### src/rtl/apb_req_arbiter.sv
// Two-requester APB master: arbitrates req0/req1 and runs one SETUP/ACCESS transfer at a time.
// Optional macro ARB_ROUND_ROBIN_EN selects round-robin tie-breaking; the default build uses fixed priority (requester 0 wins).
module apb_req_arbiter #(
  parameter int ADDR_W = 4,
  parameter int DATA_W = 8
) (
  input  logic              pclk,
  input  logic              rst_n,
  input  logic              req0,
  input  logic              req1,
  input  logic              wr0,
  input  logic              wr1,
  input  logic [ADDR_W-1:0] addr0,
  input  logic [ADDR_W-1:0] addr1,
  input  logic [DATA_W-1:0] wdata0,
  input  logic [DATA_W-1:0] wdata1,
  output logic              done0,
  output logic              done1,
  output logic [DATA_W-1:0] rdata0,
  output logic [DATA_W-1:0] rdata1,
  output logic              busy,
  output logic [ADDR_W-1:0] paddr,
  output logic              pwrite,
  output logic              psel,
  output logic              penable,
  output logic [DATA_W-1:0] pwdata,
  input  logic [DATA_W-1:0] prdata,
  input  logic              pready
);

  typedef enum logic [1:0] {IDLE, SETUP, ACCESS} state_e;

  state_e              state_q;
  logic                grant_q;
  logic                done0_q, done1_q;
  logic [DATA_W-1:0]   rdata0_q, rdata1_q;
  logic [ADDR_W-1:0]   paddr_q;
  logic                pwrite_q, psel_q, penable_q;
  logic [DATA_W-1:0]   pwdata_q;

  logic                elig0, elig1, win1;
  logic                sel_wr;
  logic [ADDR_W-1:0]   sel_addr;
  logic [DATA_W-1:0]   sel_wdata;

  // A requester whose done pulse is high this cycle still shows its old request.
  assign elig0 = req0 & ~done0_q;
  assign elig1 = req1 & ~done1_q;

`ifdef ARB_ROUND_ROBIN_EN
  logic last_q;
  assign win1 = elig1 & (~elig0 | ~last_q);
`else
  assign win1 = elig1 & ~elig0;
`endif

  assign sel_wr    = win1 ? wr1    : wr0;
  assign sel_addr  = win1 ? addr1  : addr0;
  assign sel_wdata = win1 ? wdata1 : wdata0;

  always_ff @(posedge pclk or negedge rst_n) begin
    if (!rst_n) begin
      state_q   <= IDLE;
      grant_q   <= 1'b0;
      done0_q   <= 1'b0;
      done1_q   <= 1'b0;
      rdata0_q  <= '0;
      rdata1_q  <= '0;
      paddr_q   <= '0;
      pwrite_q  <= 1'b0;
      psel_q    <= 1'b0;
      penable_q <= 1'b0;
      pwdata_q  <= '0;
`ifdef ARB_ROUND_ROBIN_EN
      last_q    <= 1'b1;
`endif
    end else begin
      done0_q <= 1'b0;
      done1_q <= 1'b0;
      case (state_q)
        IDLE: begin
          if (elig0 | elig1) begin
            grant_q  <= win1;
            pwrite_q <= sel_wr;
            paddr_q  <= sel_addr;
            if (sel_wr) pwdata_q <= sel_wdata;
            psel_q   <= 1'b1;
            state_q  <= SETUP;
`ifdef ARB_ROUND_ROBIN_EN
            last_q   <= win1;
`endif
          end
        end
        SETUP: begin
          penable_q <= 1'b1;
          state_q   <= ACCESS;
        end
        ACCESS: begin
          if (pready) begin
            psel_q    <= 1'b0;
            penable_q <= 1'b0;
            state_q   <= IDLE;
            if (grant_q) begin
              done1_q <= 1'b1;
              if (!pwrite_q) rdata1_q <= prdata;
            end else begin
              done0_q <= 1'b1;
              if (!pwrite_q) rdata0_q <= prdata;
            end
          end
        end
        default: begin
          psel_q    <= 1'b0;
          penable_q <= 1'b0;
          state_q   <= IDLE;
        end
      endcase
    end
  end

  assign done0   = done0_q;
  assign done1   = done1_q;
  assign rdata0  = rdata0_q;
  assign rdata1  = rdata1_q;
  assign busy    = (state_q != IDLE);
  assign paddr   = paddr_q;
  assign pwrite  = pwrite_q;
  assign psel    = psel_q;
  assign penable = penable_q;
  assign pwdata  = pwdata_q;

endmodule

### config.mk
export PLATFORM = asap7
export DESIGN_NAME = apb_req_arbiter
export DESIGN_NICKNAME = d
export VERILOG_FILES = /design/src/rtl/apb_req_arbiter.sv
export SDC_FILE = /design/constraint.sdc
export NUM_CORES = 1
export LEC_CHECK = 0
export BUFFER_PORTS_ARGS = -buffer_cell BUFx3_ASAP7_75t_R
export CORE_ASPECT_RATIO = 0.75
export CORE_UTILIZATION = 45
export CORNER = BC
export DETAILED_ROUTE_END_ITERATION = 8
export HOLD_SLACK_MARGIN = 15.0
export PLACE_DENSITY = 0.75
export SYNTH_ARGS = -nofsm -noshare
export SYNTH_HDL_FRONTEND = slang
export SYNTH_SLANG_ARGS = --single-unit
### constraint.sdc
# times in ps, capacitances in fF
create_clock -name pclk -period 250 [get_ports pclk]
set_input_delay 50 -clock pclk [delete_from_list [all_inputs] [get_ports pclk]]
set_output_delay 50 -clock pclk [all_outputs]
set_load 2 [all_outputs]
==> results.yml, run 1 <==
clock_network:
  cts_root_buf: "BUFx2"
  cts.sinks: 36
  numCtsBuffers: 5
  cts_buffer_depth: 2
  htree_levels: 2
  cts_tree: "built"
  cts_post_setup_buffers_inserted: 0
  clock_latency_ps: 38
  hold_buffers: 0
  path_clk_slew_ps: 26
  cts_resized: 0
global_route:
  grt_use_m2: 0.156
  grt_use_m4: 0.0320
  grt_pass1_wl_microns: 792
  grt_use_total: 0.0721
  top_usage_layer: "M2"
  m3_usage: 0.125
  grt_max_degree: 37
  grt_pass1_vias: 1753
  grt_overflow: 0
finish:
  area_delta_synth_final_pct: 38.3
  layout-drive-gt1-share: 0.352
  nets: 308
  antenna_cells: 0
  postLayoutCoreUtil: 0.649
power:
  leakage_nw: 14.9
  power_density_nw_per_um2: 33400
  irDropWorstVdd_mv: 10.4
yosys:
  synthSimpleGateAreaFrac: 0.168
  synthCells: 160
  ys_seq_elements: 36
  synth.area.top_cells: "DFFASRHQNx1 (55%), NOR2x1 (8.8%), AO21x1 (6.4%), INVx1 (6.4%), AO221x2 (5.2%)"
  synth.top_cell.area_share: 0.552
  synth-xor-area-share: 0
  synth_comb_area_leader: "compound AO/OA/AOI/OAI gates"
  synth_compound_area_frac: 0.196
  ys_types: 21
  synth-adder-area-share: 0
  seq_area_frac_synth: 0.552
  ys.warnings.count: 1
  netlist.top_cell.by_area: "DFFASRHQNx1"
  synth_area_per_cell_sq_um: 0.154
  syn_area_sq_um: 24.7
route:
  vias_per_cell: 5.79
  dr.pass1.iters: 4
  drtAntennaViolNets: 0
  wl_m4_microns: 52
  dr_wl_m3_microns: 215
  wl_m2_microns: 188
  first_iter_violations: 48
  wirelength_microns: 510
  num_vias: 1830
  drt_drc_violations_left: 0
  routedWlPerCell_microns: 1.61
worst_setup_path:
  ff2ff_path_depth: 4
  crit_type: "reg2out"
  cp_max_fo: 10
  r2r-start: "state_q[0]"
  cp-start-kind: "flop"
  slowest_delay_ps: 72
  critPathSlowestCell: "DFFASRHQNx1"
  critPathRequiredTime_ps: 200
  worstPathCellList: "NAND2x1 -> BUFx3"
  critPathCaptureType: "primary output"
  cp.arrival_ps: 157
  worstReg2RegEnd: "pwdata[2]"
  r2r_slack_ps: 54
timing:
  grt_setup_unrepaired: "no"
  post-route-min-period_ps: 207
  finalCritPeriodShare: 0.828
  relSlewSlack: 0.747
  fin_skew_ps: 3.61
  slew_viol_final: 0
  tightest_slew_ps: 80.8
  setup_violations: 0
  fmax_mhz: 4830
  finalHoldViolations: 0
  tns_ps: 0
placed_design:
  hpwl_microns: 407
  gp_congestion: 0.512
  io_buffers: 72
floorplanning:
  rows: 23
  core_sq_um: 52.6
  dieArea_sq_um: 88.9
  dieHeight_microns: 8.42
  ios: 73
  die_x_microns: 10.6
  initial_utilization: 0.469
job:
  drv_cap: 0
min_path:
  hold_path.class: "in2async"
outcome:
  status: "complete, no violations"
==> critical path: cells and delay by family, from the launching register on <==
family,cells,cell delay (ps)
buffers and inverters,1,19
flip-flops,1,72
AND/OR/NAND/NOR,1,27
==> Yosys cell counts <==
master        n
BUFx2         3
AOI211x1      4
OR3x1         1
BUFx6f        1
DFFASRHQNx1  36
OA21x2        1
BUFx3         1
AND3x1        7
AND5x2        2
AO21x1       18
NAND2x1       4
INVx1        36
AO221x2       8
NOR2x1       25
AOI21x1       6
TIEHIx1       1
OAI21x1       1
OAI22x1       1
AO31x2        1
AND4x2        2
AND2x2        1
==> flip-flops by register name, summed over array words and instances, names as in the netlist, 2 cells and up <==
name / cells
paddr: 4
pwdata: 8
rdata0: 8
rdata1: 8
state_q: 2
==> how the worst max path moves through the flow <==
| stage | startpoint | end | slack (ps) | cells past startpoint |
|---|---|---|---|---|
| 4_1_cts | state_q[0] | busy | 42 | 2 |
| 3_5_place_dp | state_q[0] | pwdata[3] | 57 | 4 |
| 3_3_place_gp | state_q[0] | grant_q | 59 | 4 |
| 2_1_floorplan | state_q[1] | rdata0[0] | 77 | 4 |
| 5_1_grt | state_q[0] | busy | 35 | 2 |
| 6_report | state_q[0] | busy | 43 | 2 |
==> cells by family (layout without fill, tap and decap cells) <==
| logic type | count (synthesis) | in the layout |
|---|---|---|
| flops | 36 | 36 |
| compound gates | 40 | 40 |
| buf+inv | 41 | 116 |
| other cells | 1 | 36 |
| simple gates | 42 | 42 |
==> layer usage <==
layer | share of wire | vias to the layer above
M1 | - | 699
M2 | 0.37 | 958
M3 | 0.42 | 117
M4 | 0.10 | 56
M5 | 0.11 | 0
M6 | 0 | 0
M7 | 0 | -
==> cell usage in the layout, fill, tap and decap left out <==
master,netlist,layout
AO31x2,1,1
AND4x2,2,2
OAI22x1,1,1
BUFx3,1,72
OR3x1,1,1
AOI211x1,4,4
OAI21x1,1,1
AND5x2,2,2
TIEHIx1,1,36
BUFx2,3,5
AO21x1,18,18
INVx1,36,36
NOR2x1,25,25
BUFx12,0,1
AND2x2,1,1
OA21x2,1,1
AOI21x1,6,6
DFFASRHQNx1,36,36
INVx4,0,1
AO221x2,8,8
INVx3,0,1
NAND2x1,4,4
AND3x1,7,7
==> through the flow <==
step / instance area, sq um / power [mW] / setup slack (ps) / std cells / hold WS, ps
after global placement: 33.4 / 1.01 / 58.6 / 308 / 39.3
after global routing: 34.2 / 1.18 / 35.2 / 316 / 16.7
after floorplan: 26.2 / 0.815 / 76.7 / 195 / 33.1
final: 34.2 / 1.14 / 43.0 / 316 / 17.2
after CTS: 34.2 / 1.15 / 41.6 / 316 / 18.0
after detailed placement: 33.4 / 1.02 / 57.1 / 308 / 39.4
==> power breakdown <==
group	switching [mW]	total [mW]	internal (mW)
sequential	0.0991	0.469	0.370
clock	0.0765	0.135	0.0589
combinational	0.247	0.537	0.290
total	0.423	1.14	0.719
==> final cells by class <==
| class | instances | area [sq um] |
|---|---|---|
| Clock inverter | 2 | 0.160 |
| Multi-Input combinational cell | 82 | 9.00 |
| Clock buffer | 6 | 0.598 |
| Inverter | 36 | 1.57 |
| Tie cell | 36 | 1.57 |
| Fill cell | 310 | 18.5 |
| Timing Repair Buffer | 72 | 6.30 |
| Sequential cell | 36 | 13.6 |
| Tap cell | 46 | 1.34 |
(Power assumes the default switching activity.)
==> run 2, diff against run 1 <==
PLACE_DENSITY = 0.78   (was 0.75)
clock period = 175 ps   (was 250 ps; I/O delays follow)
==> run 2 against run 1 <==
Compared with the run above: cell area grew 9.0%; sequential cell count unchanged; highest routed layer unchanged; combinational power rose by 58%; non-clock buffer count up 41; first-iteration DRC count down 25%; via count increased by 11%; routed wire length rose by 8.4%; critical endpoint is now pwdata[0]; power rose by 48%.
==> results.yml, run 2 (synthesized netlist as in run 1, its figures left out) <==
outcome:
  status: "complete, no violations"
global_route:
  grt_pass1_vias: 1967
  grt_pass1_wl_microns: 888
  grt_use_total: 0.0799
  grt_overflow: 0
  grt_max_degree: 37
power:
  p_switching_mw: 0.608
  clkPwrFrac: 0.110
  irDropWorstVdd_mv: 14.8
  power.internal_mw: 1.08
  netSwitchingFraction: 0.360
  pwr-share-comb: 0.503
  p_seq_frac: 0.387
  power_mw: 1.69
  leakage_nw: 17.0
  power_density_nw_per_um2: 45300
timing:
  fmax_mhz: 5890
  fin_skew_ps: 2.92
  post-route-min-period_ps: 170
  finalCritPeriodShare: 0.970
  slew_viol_final: 0
  relSlewSlack: 0.740
  setup_violations: 0
  tightest_slew_ps: 83.1
  finalHoldViolations: 0
  tns_ps: 0
  grt_setup_unrepaired: "no"
worst_setup_path:
  slowest_delay_ps: 50
  cp-start-kind: "flop"
  critPathRequiredTime_ps: 210
  critPathCaptureType: "flop"
  worstPathCellList: "BUFx3 -> AND5x2 -> AO31x2 -> NOR2x1 -> AO221x2"
  crit_buf_inv: 1
  critPathSlowestCell: "DFFASRHQNx1"
  critical-path-top-delay-family: "compound AO/OA/AOI/OAI gates"
  crit_type: "reg2reg"
  cp.arrival_ps: 205
  cp_max_fo: 9
clock_network:
  htree_levels: 2
  cts_buffer_depth: 2
  numCtsBuffers: 5
  path_clk_slew_ps: 24
  cts_tree: "built"
  clock_latency_ps: 37
  cts.sinks: 36
  cts_root_buf: "BUFx2"
job:
  drv_cap: 0
floorplanning:
  core_sq_um: 52.6
  initial_utilization: 0.469
  dieHeight_microns: 8.42
  ios: 73
  dieArea_sq_um: 88.9
  die_x_microns: 10.6
  rows: 23
route:
  dr.pass1.iters: 3
  drtAntennaViolNets: 0
  drt_drc_violations_left: 0
  vias_per_cell: 5.72
  wirelength_microns: 553
  num_vias: 2038
  first_iter_violations: 36
  routedWlPerCell_microns: 1.55
finish:
  area_delta_synth_final_pct: 50.8
  final_cells: 356
  final_cell_mix: "BUFx3 (81), BUFx2 (37), INVx1 (36), DFFASRHQNx1 (36), TIEHIx1 (36)"
  final_common_cell: "BUFx3"
  layout-drive-gt1-share: 0.435
  postLayoutCoreUtil: 0.708
  nets: 349
  antenna_cells: 0
placed_design:
  io_buffers: 72
  hpwl_microns: 404
  dp.cells: 315
  gp_congestion: 0.502
min_path:
  hold_path.class: "in2reg"
## run 2: cell types whose count changed in the layout (fill, tap and decap cells not counted)
cell,change
BUFx12,-1
BUFx2,+32
BUFx3,+9
BUFx8,+2
INVx3,-1
INVx4,-1
## run 2: power groups by stage
stage	sequential [mW]	clock (mW)	combinational (mW)
2_1_floorplan	0.650	0	0.514
3_3_place_gp	0.665	0	0.813
3_5_place_dp	0.666	0	0.821
4_1_cts	0.654	0.189	0.854
5_1_grt	0.664	0.196	0.888
6_report	0.654	0.186	0.850
## run 2: final cells by class
cell class              instances  area, sq um
fillers                       283         15.4
flip-flops and latches         36         13.6
repair buffers                113         9.42
multi-input cells              82         9.00
inverters                      36         1.57
tie cells                      36         1.57
well taps                      46         1.34
clock buffers                   7        0.714
## run 2: tightest hold or removal path: cells and delay by family
family | cells | cell delay, ps
AOI/OAI and AO/OA | 2 | 14
and+or+nand+nor | 1 | 10
buffers and inverters | 1 | 10
## run 2: worst paths after layout
check / from / endpoint / slack, ps / depth (start not counted)
worst max register to register: state_q[1] / pwdata[0] / 5 / 5
worst max-delay path: state_q[1] / pwdata[0] / 5 / 5
worst min register to register: paddr[1] / paddr[1] / 39 / 1
worst min-delay path: addr1[0] / paddr[0] / 17 / 4
min in group asynchronous: rst_n / rdata1[7] / 27 / 3
max in group asynchronous: rst_n / pwdata[2] / 128 / 3
## run 2: routing by layer
metal	routed length, microns	track usage
M7	0	0
M6	0	0
M5	57	0.0481
M4	48	0.0279
M3	255	0.157
M2	192	0.162
## run 2: repair_timing
action,in CTS,in global routing
gates resized for setup,0,0
setup endpoints to repair,1,0
hold buffers,30,2
endpoints found under the hold margin,67,6
setup buffers,2,0
## run 2: through the flow
stage               cell area (sq um)  setup slack, ps  hold slack [ps]
CTS                              37.1             5.43             16.3
global route                     37.3           0.0378             16.1
floorplan                        26.2             1.69             18.1
finish                           37.3             5.32             16.5
detailed placement               34.0             8.42             39.0
global placement                 34.0             11.9             38.5
==> run 3, diff against run 2 <==
GPL_TIMING_DRIVEN = 0   (was default)
==> run 3 against run 2 <==
Compared with the run above: non-clock buffer count shrank 3; via count shrank 1.3%; first-iteration DRC count grew 86%; die area is the same; core utilization grew 0.36 points; sequential share of layout area shrank 0.19 points; highest routed layer unchanged.
==> results.yml, run 3 (synthesized netlist as in run 1, its figures left out) <==
min_path:
  min_path_cells: 4
  hold_path.class: "in2reg"
  worstHoldStart: "addr1[0]"
clock_network:
  numCtsBuffers: 5
  htree_levels: 2
  cts_buffer_depth: 2
  cts_root_buf: "BUFx2"
  clock_latency_ps: 37
  cts.sinks: 36
  path_clk_slew_ps: 23
  cts_tree: "built"
placed_design:
  pre_cts_ws_ps: -11.3
  hpwl_microns: 406
  gp_congestion: 0.529
  io_buffers: 72
finish:
  nets: 347
  final_cell_mix: "BUFx3 (75), BUFx2 (40), DFFASRHQNx1 (36), TIEHIx1 (36), INVx1 (35)"
  area_delta_synth_final_pct: 51.6
  layout-drive-gt1-share: 0.447
  antenna_cells: 0
  final_common_cell: "BUFx3"
  filler_cell_count: 279
route:
  wirelength_microns: 563
  num_vias: 2012
  wl_m2_microns: 187
  wl_m4_microns: 50
  dr.pass1.iters: 2
  drtAntennaViolNets: 0
  dr_wl_m3_microns: 268
  routedWlPerCell_microns: 1.59
  vias_per_cell: 5.67
  first_iter_violations: 67
  drt_drc_violations_left: 0
timing:
  setup_violations: 0
  post-route-min-period_ps: 171
  fmax_mhz: 5850
  slew_viol_final: 0
  fin_ws_ps: 4.19
  fin_skew_ps: 2.68
  relSlewSlack: 0.742
  grt_setup_unrepaired: "no"
  tns_ps: 0
  tightest_slew_ps: 82.7
  finalHoldViolations: 0
  finalCritPeriodShare: 0.976
global_route:
  grt_pass1_vias: 2061
  grt_max_degree: 37
  grt_overflow: 0
  grt_use_total: 0.0827
  grt_pass1_wl_microns: 912
worst_setup_path:
  cp.arrival_ps: 205
  critical-path-top-delay-family: "compound AO/OA/AOI/OAI gates"
  cp.depth: 5
  critPathSlowestCell: "DFFASRHQNx1"
  cp_max_fo: 5
  crit_buf_inv: 1
  crit_type: "reg2reg"
  cp-start-kind: "flop"
  ff2ff_path_depth: 5
  r2r-start: "done0"
  critPathRequiredTime_ps: 209
  cp-startpoint: "done0"
  critPathCaptureType: "flop"
  slowest_delay_ps: 52
  worstPathCellList: "BUFx3 -> AND5x2 -> AO31x2 -> NOR2x1 -> AO221x2"
floorplanning:
  dieArea_sq_um: 88.9
  dieHeight_microns: 8.42
  initial_utilization: 0.469
  die_x_microns: 10.6
  rows: 23
  core_sq_um: 52.6
  ios: 73
power:
  leakage_nw: 17.2
  power_density_nw_per_um2: 45100
  irDropWorstVdd_mv: 14.6
outcome:
  status: "complete, no violations"
job:
  drv_cap: 0
run 3: cell count changes in the layout (fill, tap and decap cells not counted), sizes merged:
cell	before	now
BUF	120	118
AO31	1	2
run 3: worst paths after layout:
path / end / slack, ps
min reg2reg: penable / 39
max reg2reg: pwdata[6] / 4
min: paddr[0] / 18
max in group asynchronous: rdata0[4] / 125
min in group asynchronous: rdata1[6] / 27
max: pwdata[6] / 4
run 3: where the power goes:
group          switching, mW  total, mW  internal, mW
Sequential             0.118      0.646         0.529
Combinational          0.405      0.867         0.462
Clock                 0.0960      0.174        0.0785
run 3: metrics by stage:
| stage | hold slack [ps] | power [mW] | instances | utilization | area, sq um |
|---|---|---|---|---|---|
| after global placement | 38.4 | 1.47 | 313 | 0.644 | 33.9 |
| final | 17.8 | 1.69 | 355 | 0.711 | 37.5 |
| after global routing | 15.2 | 1.75 | 355 | 0.711 | 37.5 |
| after CTS | 16.3 | 1.69 | 353 | 0.707 | 37.2 |
| after detailed placement | 38.8 | 1.48 | 313 | 0.644 | 33.9 |
| after floorplan | 18.1 | 1.16 | 195 | - | 26.2 |
run 3: worst min-delay path, cell delays in order:
cell and delay (ps):
BUFx3 10, AND3x1 10, AOI211x1 8, AOI21x1 6
run 3: cell type report:
class,instances,area [sq um],area share
buffer,3,0.292,0.00779
tie,36,1.57,0.0420
sequential,36,13.6,0.364
inverter,36,1.59,0.0424
timing repair buffer,107,8.97,0.239
multi-input combinational,83,9.36,0.250
tap,46,1.34,0.0358
clock buffer,8,0.685,0.0183
run 3: per-layer routing:
metal | vias up | track usage | share of wire
M1 | 780 | - | -
M2 | 1027 | 0.164 | 0.33
M3 | 143 | 0.163 | 0.48
M4 | 62 | 0.0311 | 0.089
M5 | 0 | 0.0516 | 0.099
M6 | 0 | 0 | 0
M7 | - | 0 | 0
run 3: timing repair:
action,CTS,global route
endpoints found under the hold margin,67,2
pin swaps,0,2
gates resized for setup,3,1
setup buffers,2,2
cloned,1,0
hold buffers,30,1
setup endpoints to repair,29,19
